## src/rtl/serial_adder_if.sv

```systemverilog
// Purpose: operand/result bundle for the bit-serial adder (request side and result side).
// Latency: none; the bundle only groups wires.
// Backpressure: the master must wait for busy=0 before a new start is taken.
//
// Ports / signals:
//   start      master->slave  request, honoured only while the adder is idle
//   a, b, cin  master->slave  operands, captured on the accept edge
//   busy       slave->master  request in progress (RUN and DONE)
//   done       slave->master  one-cycle pulse, sum/cout just updated
//   sum, cout  slave->master  registered result, held until the next completion
interface serial_adder_if #(
   parameter int WIDTH = 8
);
   logic             start;
   logic [WIDTH-1:0] a;
   logic [WIDTH-1:0] b;
   logic             cin;
   logic             busy;
   logic             done;
   logic [WIDTH-1:0] sum;
   logic             cout;

   modport master (
      output start, a, b, cin,
      input  busy, done, sum, cout
   );

   modport slave (
      input  start, a, b, cin,
      output busy, done, sum, cout
   );
endinterface

```

## src/rtl/serial_adder.sv

```systemverilog
// Purpose: bit-serial adder, {cout,sum} = a + b + cin, one bit pair per cycle, LSB first.
// Latency: accept at edge T, result and done at edge T+WIDTH, idle again after T+WIDTH+1.
// Backpressure: start is ignored while busy; no queueing, the requester must retry.
//
// Ports:
//   clk    rising-edge clock
//   rst_n  asynchronous active-low reset; discards any operation in flight
//   bus    serial_adder_if slave modport (start/a/b/cin in, busy/done/sum/cout out)
module serial_adder #(
   parameter int WIDTH = 8
) (
   input  logic           clk,
   input  logic           rst_n,
   serial_adder_if.slave  bus
);

   localparam int CW = (WIDTH > 1) ? $clog2(WIDTH) : 1;
   localparam logic [CW-1:0] LAST_BIT = CW'(WIDTH - 1);

   typedef enum logic [1:0] {
      IDLE = 2'd0,
      RUN  = 2'd1,
      DONE = 2'd2
   } state_t;

   state_t           state_q;
   state_t           state_d;
   logic             load;
   logic             last;

   logic [WIDTH-1:0] a_sh;
   logic [WIDTH-1:0] b_sh;
   logic [WIDTH-1:0] s_sh;
   logic             carry;
   logic [CW-1:0]    cnt;
   logic [WIDTH-1:0] sum_q;
   logic             cout_q;
   logic             done_q;

   // one full-add bit built from two cascaded half-add stages
   logic s1;
   logic c1;
   logic s;
   logic c2;
   logic carry_nxt;

   always_comb begin
      s1        = a_sh[0] ^ b_sh[0];
      c1        = a_sh[0] & b_sh[0];
      s         = s1 ^ carry;
      c2        = s1 & carry;
      carry_nxt = c1 | c2;
   end

   // state register
   always_ff @(posedge clk or negedge rst_n) begin
      if (!rst_n) begin
         state_q <= IDLE;
      end else begin
         state_q <= state_d;
      end
   end

   // next-state and control decode
   always_comb begin
      state_d = state_q;
      load    = 1'b0;
      last    = 1'b0;
      case (state_q)
         IDLE: begin
            if (bus.start) begin
               load    = 1'b1;
               state_d = RUN;
            end
         end
         RUN: begin
            if (cnt == LAST_BIT) begin
               last    = 1'b1;
               state_d = DONE;
            end
         end
         DONE: begin
            state_d = IDLE;
         end
         default: begin
            state_d = IDLE;
         end
      endcase
   end

   // datapath: operand shifters, carry flop, sum shifter, bit counter, result registers
   always_ff @(posedge clk or negedge rst_n) begin
      if (!rst_n) begin
         a_sh   <= '0;
         b_sh   <= '0;
         s_sh   <= '0;
         carry  <= 1'b0;
         cnt    <= '0;
         sum_q  <= '0;
         cout_q <= 1'b0;
         done_q <= 1'b0;
      end else begin
         // done is high only for the cycle spent in DONE
         done_q <= last;
         if (load) begin
            a_sh  <= bus.a;
            b_sh  <= bus.b;
            carry <= bus.cin;
            s_sh  <= '0;
            cnt   <= '0;
         end else if (state_q == RUN) begin
            a_sh  <= {1'b0, a_sh[WIDTH-1:1]};
            b_sh  <= {1'b0, b_sh[WIDTH-1:1]};
            carry <= carry_nxt;
            // sum bits enter at the MSB so the LSB lands at bit 0 after WIDTH shifts
            s_sh  <= {s, s_sh[WIDTH-1:1]};
            cnt   <= cnt + CW'(1);
            if (last) begin
               sum_q  <= {s, s_sh[WIDTH-1:1]};
               cout_q <= carry_nxt;
            end
         end
      end
   end

   assign bus.busy = (state_q != IDLE);
   assign bus.done = done_q;
   assign bus.sum  = sum_q;
   assign bus.cout = cout_q;

endmodule

```

## src/flat_wrapper.sv

```systemverilog
// flat-port wrapper written by rule: the top's interface ports become plain ports
module serial_adder_flat 
#(
   parameter int WIDTH = 8
)
  (clk, rst_n, bus_start, bus_a, bus_b, bus_cin, bus_busy, bus_done, bus_sum, bus_cout);
  serial_adder_if #(.WIDTH(WIDTH)) bus_i ();
  input  logic clk;
  input  logic rst_n;
  input wire logic [$bits(bus_i.start)-1:0] bus_start;
  input wire logic [$bits(bus_i.a)-1:0] bus_a;
  input wire logic [$bits(bus_i.b)-1:0] bus_b;
  input wire logic [$bits(bus_i.cin)-1:0] bus_cin;
  output wire logic [$bits(bus_i.busy)-1:0] bus_busy;
  output wire logic [$bits(bus_i.done)-1:0] bus_done;
  output wire logic [$bits(bus_i.sum)-1:0] bus_sum;
  output wire logic [$bits(bus_i.cout)-1:0] bus_cout;
  assign bus_i.start = bus_start;
  assign bus_i.a = bus_a;
  assign bus_i.b = bus_b;
  assign bus_i.cin = bus_cin;
  assign bus_busy = bus_i.busy;
  assign bus_done = bus_i.done;
  assign bus_sum = bus_i.sum;
  assign bus_cout = bus_i.cout;
  serial_adder #(.WIDTH(WIDTH)) u_core (.clk(clk), .rst_n(rst_n), .bus(bus_i));
endmodule
```

## config.mk

```make
export PLATFORM = asap7
export DESIGN_NAME = serial_adder_flat
export DESIGN_NICKNAME = d
export VERILOG_FILES = /design/src/rtl/serial_adder_if.sv /design/src/rtl/serial_adder.sv /design/src/flat_wrapper.sv
export SDC_FILE = /design/constraint.sdc
export NUM_CORES = 1
export LEC_CHECK = 0
export BUFFER_PORTS_ARGS = -buffer_cell BUFx2_ASAP7_75t_R
export CAP_MARGIN = 20
export CORE_ASPECT_RATIO = 1.25
export CORE_MARGIN = 1.5
export CORE_UTILIZATION = 52
export CORNER = TC
export CTS_CLUSTER_DIAMETER = 8
export DETAILED_ROUTE_END_ITERATION = 10
export GPL_ROUTABILITY_DRIVEN = 0
export PLACE_DENSITY_LB_ADDON = 0.1
export RECOVER_POWER = 25
export SYNTH_ARGS = -nofsm -noshare
export SYNTH_HDL_FRONTEND = slang
export SYNTH_SLANG_ARGS = --single-unit
export TNS_END_PERCENT = 50
```

## constraint.sdc

```tcl
# times in ps, capacitances in fF
create_clock -name clk -period 222 [get_ports clk]
set_input_delay 44.4 -clock clk [delete_from_list [all_inputs] [get_ports clk]]
set_output_delay 44.4 -clock clk [all_outputs]
set_load 10 [all_outputs]
```

==> metrics.md, run 1 <==
| Metric | Value |
|---|---|
| Status | `complete, but fails checks` |
| Failing checks | `setup timing` |
| Post-synthesis compound-gate area fraction | `0.274` |
| Post-synthesis xor/xnor area fraction | `0` |
| RSZ-0062 raised after global routing | `yes` |
| Nature of the critical path endpoint | `output port` |
| Dpl hpwl | `around 390 µm` |
| Share of the synthesized area in the top cell type | `0.485` |
| Post-synthesis simple-gate area fraction | `0.140` |
| Leading area contributor after synthesis | `DFFASRHQNx1` |
| Htree depth | `2` |
| Worst VDD drop | `~5700 µV` |
| Crit-path slowest cell | `DFFASRHQNx1` |
| Dpl cells | `329` |
| Synth cell types | `28` |
| Slew Limit Fails | `0` |
| Max Clk Rate | `between 4000 and 5000 MHz` |
| Setup slack, reg-to-reg | `2 ps` |
| Number of global-route vias before repair | `1938` |
| Syn Area/Cell | `approximately 0.16 µm²` |
| Total Routing Usage GR | `0.0594` |
| Hold Startpoint | `bus_b[7]` |
| Final hold vios | `0` |
| WL final | `~540 µm` |
| Actual slew at the worst max-slew pin | `172 ps` |
| Primary FF master, synth | `DFFASRHQNx1` |
| Non-Filler Instances | `about 350` |
| Clock latency on the worst-skew pair | `between 50 and 60 ps` |
| Dominant cells by area after synthesis | `DFFASRHQNx1 48%, AO31x2 9.9%, AO21x1 7.2%` |
| Post-synthesis cell count | `~200` |
| Core area | `about 57 µm²` |
| First-pass GRT wire length | `897 µm` |
| Share of layout cells above drive strength 1 | `0.354` |
| Seq/Total Area, Yosys | `0.485` |
| Global route total overflow | `0` |
| WL/cell | `1.56 µm` |
| Cell Chain, Critical Path | `BUFx6f > NAND2x2 > BUFx6f` |
| WS Path Type | `flip-flop to output port` |
| Yosys reg bits | `39` |
| Die Y | `11.6 µm` |
| CP max stage delay | `around 70 ps` |
| Tcrit/Tclk final | `1.02` |
| Period minus WS final | `between 200 and 250 ps` |
| Main combinational cell family by area after synthesis | `compound AO/OA/AOI/OAI gates` |
| Crit path top cell by count | `BUFx6f` |
| Clk sink count | `39` |
| Die area | `between 100 and 150 µm²` |
| Critical path arrival | `between 150 and 200 ps` |
| Clock Path Buffers | `2` |
| Detail Route Antenna Nets | `0` |
| Diodes inserted | `0` |
| Row Count | `31` |
| CTS tree | `built` |
| FF-to-FF Start | `u_core.state_q[1]` |
| Max_slew headroom | `0.462` |
| Area delta synth->final | `27.2%` |
| Worst Path Max Fanout | `2` |
| Worst hold slack | `5.77 ps` |
| # DRC | `0` |
| Initial DRC count | `65` |
| Placed cell areas | `between 30 and 40 µm²` |
| Final nets | `about 310` |
| Asr flop ratio synth | `1.00` |
| Final core utilization | `0.681` |
| Final setup vio count | `1` |
| Post-synth top cells | `39 x DFFASRHQNx1, 33 x INVx1, 25 x AO21x1` |
| Data required time of the worst path | `178 ps` |
| P_leak | `around 27 nW` |
| Min-delay worst type | `primary input to flip-flop` |
| Synth Cell Area | `30.5 µm²` |
| Worst-path clk slew | `approximately 36 ps` |
| Pin count of the biggest net entering global routing | `40` |
| Number of top-level pins | `31` |
| Reg2reg path depth | `5` |
| Max-cap violations | `0` |
| Total power | `0.00125 W` |
| Hold Path Depth | `2` |
| Final setup margin | `-4.65 ps` |
| Most common cell in the netlist | `DFFASRHQNx1` |
| Vias/cell | `~6.0` |
| Finished Cell Area | `a little under 40 µm²` |
| Fraction of the mapped netlist area in adder cells | `0.00670` |
| Die Span X | `between 9 and 10 µm` |
| Worst Setup Start Kind | `flip-flop` |
| Hold EP | `u_core.b_sh[7]` |
| CTS Root Cell | `BUFx2` |
| CTS buffer count | `5` |
| Power Density | `approximately 32000 mW/mm²` |
| Clock skew | `between 5 and 6 ps` |
| Initial DRT Pass Iterations | `2` |
| Reg2reg end | `u_core.cnt[1]` |
| Initial Util | `0.535` |
| Routed vias | `around 2100` |
| IO buf count | `30` |
| Synth Warn # | `1` |
layout make-up:
class / count / area, µm²
Timing Repair Buffer: 57 / 5.19
Multi-Input combinational cell: 107 / 13.0
Sequential cell: 39 / 14.8
Clock buffer: 8 / 0.714
Fill cell: 323 / 18.2
Tap cell: 62 / 1.81
Tie cell: 39 / 1.71
Inverter: 35 / 1.56
worst max path at each step:
stage / startpoint / to / slack, ps / cells after the start
6_report: u_core.state_q[0] / bus_busy / -5 / 3
5_1_grt: u_core.state_q[1] / bus_busy / -13 / 3
4_1_cts: u_core.state_q[0] / bus_busy / -6 / 3
3_5_place_dp: u_core.state_q[0] / bus_busy / 4 / 3
3_3_place_gp: u_core.state_q[0] / bus_busy / 5 / 3
2_1_floorplan: u_core.state_q[1] / bus_busy / 4 / 3
where the power goes:
part	total [W]	switching [W]	internal (W)
logic	0.000734	0.000392	0.000342
registers	0.000402	0.0000567	0.000346
clock network	0.000115	0.0000649	0.0000505
cell usage in the layout, fill, tap and decap left out, drive strengths merged, types with 2 or more instances in the layout:
cell type  Yosys  layout
BUF           14      65
DFFASRHQN     39      39
TIEHI          1      39
INV           35      35
AO21          25      25
AO31          13      13
OR3           12      12
AND2          12      12
AND4          10      10
AOI21          9       9
OAI22          7       7
OA211          3       3
AO32           3       3
AND3           3       3
NAND2          2       2
metal layers:
metal,wire (µm),track usage
M6,0,0
M7,0,0
M4,37,0.0186
M3,277,0.122
M2,202,0.126
M5,24,0.0224
state kept, by name, summed over array words and instances (netlist names):
signal	count
u_core.cnt	3
u_core.a_sh	8
u_core.bus.done	1
u_core.bus.cout	1
u_core.s_sh	7
u_core.state_q	2
u_core.b_sh	8
u_core.carry	1
u_core.bus.sum	8
through the flow:
step                setup slack (ps)  TNS (ps)
finish                         -4.65     -4.65
global route                   -13.1     -25.6
CTS                            -6.13     -6.13
detailed placement              3.50         0
global placement                5.11         0
floorplan                       4.17         0
critical path, delay by kind of cell, from the launching register on:
kind                   cells  cell delay (ps)
buffers and inverters      2               47
flip-flops                 1               70
AND/OR/NAND/NOR            1               11
repair_timing:
| item | in CTS | in global routing |
|---|---|---|
| setup buffers | 5 | 4 |
| resized for setup | 8 | 14 |
| gates cloned | 0 | 1 |
| hold buffers | 0 | 0 |
| endpoints found under the hold margin | 0 | 0 |
| pin swaps | 0 | 7 |
| setup endpoints to repair | 11 | 20 |
cells by family (layout without fill, tap and decap cells):
kind of cell               Yosys count  after routing
buffers and inverters               49            100
adders and majority gates            1              1
AOI/OAI and AO/OA                   63             63
other                                1             39
and+or+nand+nor                     43             43
DFF                                 39             39
Note: power is estimated with default switching activity, not from simulation.
==> run 2, diff against run 1 <==
Settings changed: CORE_UTILIZATION 52 to 58, REMOVE_ABC_BUFFERS set to 1.
Clock period 222 ps to 260 ps, I/O delays scaled along.
==> run 2 against run 1 <==
The run now ends clean; first-iteration DRC count down 55%; die area decreased by 7.5%; critical path depth unchanged; clock power is 35% lower; count of clock-buffer cells in the layout fell by 2; largest power group unchanged.
==> metrics.md, run 2 (synthesized netlist as in run 1, its figures left out) <==
| Metric | Value |
|---|---|
| Final core utilization | `0.726` |
| Final hold vios | `0` |
| Final nets | `about 300` |
| Core area | `about 50 µm²` |
| Status | `finished clean` |
| Initial Util | `0.606` |
| Setup slack, reg-to-reg | `between 20 and 30 ps` |
| CP max stage delay | `approximately 66 ps` |
| Total Routing Usage GR | `0.0622` |
| Fill cell count | `260` |
| Dpl hpwl | `roughly 380 µm` |
| Tcrit/Tclk final | `0.956` |
| Diodes inserted | `0` |
| Hold EP | `u_core.a_sh[7]` |
| Crit-path slowest cell | `DFFASRHQNx1` |
| RSZ-0062 raised after global routing | `no` |
| Row Count | `29` |
| IO buf count | `30` |
| Worst hold slack | `16.0 ps` |
| Routing usage on M3 | `0.130` |
| Worst VDD drop | `about 4800 µV` |
| Worst-path clk slew | `approximately 32 ps` |
| Cell Chain, Critical Path | `BUFx3 > NAND2x1 > BUFx3` |
| Power Density | `about 27000 mW/mm²` |
| Most frequent cells in the layout | `39 x DFFASRHQNx1, 39 x TIEHIx1, 35 x BUFx2, 33 x INVx1, 25 x AO21x1` |
| Die area | `105 µm²` |
| Number of global-route vias before repair | `1924` |
| CTS Hold Bufs | `0` |
| Number of top-level pins | `31` |
| Hold Startpoint | `bus_a[7]` |
| Pin count of the biggest net entering global routing | `40` |
| Most crowded layer after global routing | `M2` |
| Vias/cell | `roughly 6` |
| M2 Usage GRT | `0.132` |
| Dpl ws | `29.3 ps` |
| Actual slew at the worst max-slew pin | `approximately 170 ps` |
| Nature of the critical path endpoint | `output port` |
| Htree depth | `2` |
| M4 Use GR | `0.0255` |
| Period minus WS final | `around 250 ps` |
| Clock skew | `approximately 4.4 ps` |
| P_leak | `between 20 and 25 nW` |
| Area delta synth->final | `19.9%` |
| CTS Root Cell | `BUFx2` |
| Clock Path Buffers | `2` |
| WS Path Type | `flip-flop to output port` |
| # DRC | `0` |
| Worst Path Max Fanout | `9` |
| Share of layout cells above drive strength 1 | `0.311` |
| WL/cell | `about 1.5 µm` |
| Max Clk Rate | `4020 MHz` |
| Final setup vio count | `0` |
| Clk sink count | `39` |
| Initial DRC count | `29` |
| Non-Filler Instances | `328` |
| Data required time of the worst path | `208 ps` |
| Routed vias | `approximately 2000` |
| Max_slew headroom | `0.478` |
| Slew Limit Fails | `0` |
| CTS tree | `built` |
| Crit path top cell by count | `BUFx3` |
| Final setup margin | `roughly 11 ps` |
| Worst Setup Start Kind | `flip-flop` |
| Max-cap violations | `0` |
| Min-delay worst type | `primary input to flip-flop` |
| Die Y | `~11 µm` |
| Dpl cells | `between 300 and 400` |
| Initial DRT Pass Iterations | `2` |
| Reg2reg path depth | `4` |
| FF-to-FF Start | `u_core.state_q[1]` |
| Die Span X | `approximately 9.5 µm` |
| Detail Route Antenna Nets | `0` |
| CTS buffer count | `5` |
| Critical path arrival | `roughly 200 ps` |
| Hold Path Depth | `2` |
| Global route total overflow | `0` |
| First-pass GRT wire length | `about 860 µm` |
| Clock latency on the worst-skew pair | `between 50 and 60 ps` |
| Reg2reg end | `u_core.bus.sum[2]` |
| WL final | `between 400 and 500 µm` |
-- run 2: area by class of cell --
| cell class | instances | area (µm²) | area share |
|---|---|---|---|
| Timing Repair Buffer | 44 | 3.54 | 0.0969 |
| Sequential cell | 39 | 14.8 | 0.404 |
| Clock buffer | 6 | 0.437 | 0.0120 |
| Tie cell | 39 | 1.71 | 0.0467 |
| Inverter | 35 | 1.56 | 0.0427 |
| Tap cell | 58 | 1.69 | 0.0463 |
| Multi-Input combinational cell | 107 | 12.8 | 0.351 |
-- run 2: through the flow --
stage	TNS [ps]	area (µm²)	power, W
2_1_floorplan	-3649	30.9	0.000803
3_3_place_gp	0	35.9	0.000901
3_5_place_dp	0	35.9	0.000907
4_1_cts	0	36.5	0.000982
5_1_grt	0	36.6	0.00102
6_report	0	36.6	0.000978
-- run 2: how the worst max path moves through the flow --
stage	start	to	slack (ps)	cells past startpoint
floorplan	u_core.state_q[1]	u_core.bus.cout	-112	3
global placement	u_core.state_q[1]	u_core.bus.cout	29	3
detailed placement	u_core.state_q[1]	u_core.bus.sum[7]	29	3
CTS	u_core.state_q[0]	bus_busy	4	3
global route	u_core.state_q[0]	bus_busy	3	3
finish	u_core.state_q[0]	bus_busy	11	3
-- run 2: what timing repair did --
action	in CTS	in global routing
cloned	0	0
gates resized for setup	0	1
endpoints found under the setup margin	1	1
setup buffers	2	0
-- run 2: layer usage --
metal,part of all wire,wire [µm]
M2,0.37,182
M6,0,0
M5,0.026,13
M4,0.089,44
M7,0,0
M3,0.51,252
-- run 2: power breakdown --
| part | internal (W) | switching (W) | total (W) |
|---|---|---|---|
| Clock | 0.0000236 | 0.0000510 | 0.0000746 |
| Combinational | 0.000241 | 0.000316 | 0.000557 |
| Sequential | 0.000295 | 0.0000513 | 0.000347 |
| Total | 0.000560 | 0.000418 | 0.000978 |
-- run 2: critical path: cells and delay by family (launching register included) --
family,cells,cell delay (ps)
simple gates,1,15
buf+inv,2,64
flops,1,66
==> run 3, diff against run 2 <==
Settings changed: CORE_UTILIZATION 58 to 62, CTS_CLUSTER_SIZE set to 24.
Clock period 260 ps to 300 ps, I/O delays scaled along.
==> run 3 against run 2 <==
Hold slack better by 6.3 ps; clock skew down 0.14 ps; combinational power down 15%; sequential cell count unchanged; setup slack better by 9.4 ps; clock power up 20%; global-route usage up 0.16 points; count of clock-buffer cells in the layout up 1; first-iteration DRC count up 52%; register-to-register slack better by 28 ps; non-clock buffer count down 3; total power down 11%.
==> metrics.md, run 3 (synthesized netlist as in run 1, its figures left out) <==
| Metric | Value |
|---|---|
| Status | `finished clean` |
| Slew Limit Fails | `0` |
| WS Path Type | `flip-flop to output port` |
| Sum Neg Setup Slack | `0 ps` |
| Final setup vio count | `0` |
| CTS Hold Bufs | `0` |
| Initial DRT Pass Iterations | `4` |
| CTS Root Cell | `BUFx2` |
| Pin count of the biggest net entering global routing | `40` |
| Share of layout cells above drive strength 1 | `0.306` |
| Max_slew headroom | `0.479` |
| Detail Route Antenna Nets | `0` |
| Routed vias | `around 2000` |
| Actual slew at the worst max-slew pin | `167 ps` |
| Post-CTS setup buffer count | `0` |
| Die Span X | `9.27 µm` |
| Cell Chain, Critical Path | `BUFx3 > NAND2x1 > BUFx2` |
| Core area | `46.9 µm²` |
| Final hold vios | `0` |
| Final nets | `289` |
| Nature of the critical path endpoint | `output port` |
| Clk sink count | `39` |
| Most frequent cells in the layout | `39 x DFFASRHQNx1, 39 x TIEHIx1, 35 x BUFx2, 33 x INVx1, 25 x AO21x1` |
| Total power | `around 0.00087 W` |
| Crit-path slowest cell | `DFFASRHQNx1` |
| Diodes inserted | `0` |
| Period minus WS final | `between 200 and 300 ps` |
| Global route total overflow | `0` |
| P_leak | `~23 nW` |
| Data required time of the worst path | `~240 ps` |
| CTS buffer count | `5` |
| Dpl ws | `49.9 ps` |
| Vias/cell | `about 6.3` |
| Routed wl M4 | `54 µm` |
| Worst Path Max Fanout | `8` |
| Number of global-route vias before repair | `1873` |
| Row Count | `28` |
| CP max stage delay | `74 ps` |
| M3 routed WL | `between 200 and 250 µm` |
| Tcrit/Tclk final | `0.930` |
| First-pass GRT wire length | `852 µm` |
| Max-cap violations | `0` |
| Initial Util | `0.649` |
| M2 Wirelength | `about 180 µm` |
| CTS tree | `built` |
| Clock latency on the worst-skew pair | `53 ps` |
| Number of top-level pins | `31` |
| Power Density | `roughly 24000 mW/mm²` |
| RSZ-0062 raised after global routing | `no` |
| Initial DRC count | `44` |
| Die area | `100 µm²` |
| Final setup margin | `approximately 21 ps` |
| Max Clk Rate | `around 3600 MHz` |
| Clock Path Buffers | `2` |
| Setup slack, reg-to-reg | `55 ps` |
| Critical path arrival | `219 ps` |
| Min-delay worst type | `primary input to flip-flop` |
| Worst Setup Start Kind | `flip-flop` |
| WL/cell | `1.54 µm` |
| Total Routing Usage GR | `0.0638` |
| Die Y | `between 10 and 15 µm` |
| # DRC | `0` |
| Worst VDD drop | `roughly 4300 µV` |
| Post-CTS resize count | `0` |
| WL final | `498 µm` |
| Htree depth | `2` |
| Worst-path clk slew | `32 ps` |
| Most crowded layer after global routing | `M2` |
| IO buf count | `30` |
| Clock skew | `4.29 ps` |
| Routing usage on M3 | `0.124` |
| M4 Use GR | `0.0236` |
| Area delta synth->final | `19.6%` |
| Dpl hpwl | `about 370 µm` |
| M2 Usage GRT | `0.142` |
-- run 3: cell types whose count changed in the layout (fill, tap and decap cells not counted), sizes merged --
cell,change
BUF,-2
-- run 3: power by group --
group / internal [W] / switching, W / leakage (nW)
logic: 0.000204 / 0.000271 / 15.1
registers: 0.000256 / 0.0000476 / 6.72
clock network: 0.0000420 / 0.0000472 / 0.887
total: 0.000502 / 0.000366 / 22.7
-- run 3: per-layer routing --
metal / part of all wire / vias up
M6: 0 / 0
M1: - / 771
M2: 0.36 / 1122
M7: 0 / -
M3: 0.50 / 136
M5: 0.026 / 0
M4: 0.11 / 13
-- run 3: layout make-up --
class | count | area (µm²)
sequential | 39 | 14.8
multi-input combinational | 107 | 12.8
fill | 237 | 10.5
timing repair buffer | 41 | 3.21
tie | 39 | 1.71
tap | 56 | 1.63
inverter | 35 | 1.56
clock buffer | 7 | 0.744
-- run 3: critical path, delay by kind of cell, from the launching register on --
kind | cells | cell delay (ps)
flip-flops | 1 | 74
buffers and inverters | 2 | 74
AND/OR/NAND/NOR | 1 | 16
-- run 3: metrics by stage --
step	cells	utilization	cell area, µm²	hold slack [ps]
2_1_floorplan	220	-	30.9	38.8
3_3_place_gp	315	0.757	35.5	57.9
3_5_place_dp	315	0.757	35.5	58.4
4_1_cts	322	0.773	36.3	21.1
5_1_grt	324	0.777	36.5	18.5
6_report	324	0.777	36.5	22.3
-- run 3: path summary, 6_finish.rpt --
path | from | to | cells past startpoint
worst max register to register | u_core.state_q[0] | u_core.bus.sum[4] | 3
worst max-delay path | u_core.state_q[1] | bus_busy | 3
min in group asynchronous | rst_n | u_core.bus.cout | 1
worst min-delay path | bus_b[7] | u_core.b_sh[7] | 2
max in group asynchronous | rst_n | u_core.state_q[0] | 1
worst min register to register | u_core.s_sh[5] | u_core.s_sh[4] | 1
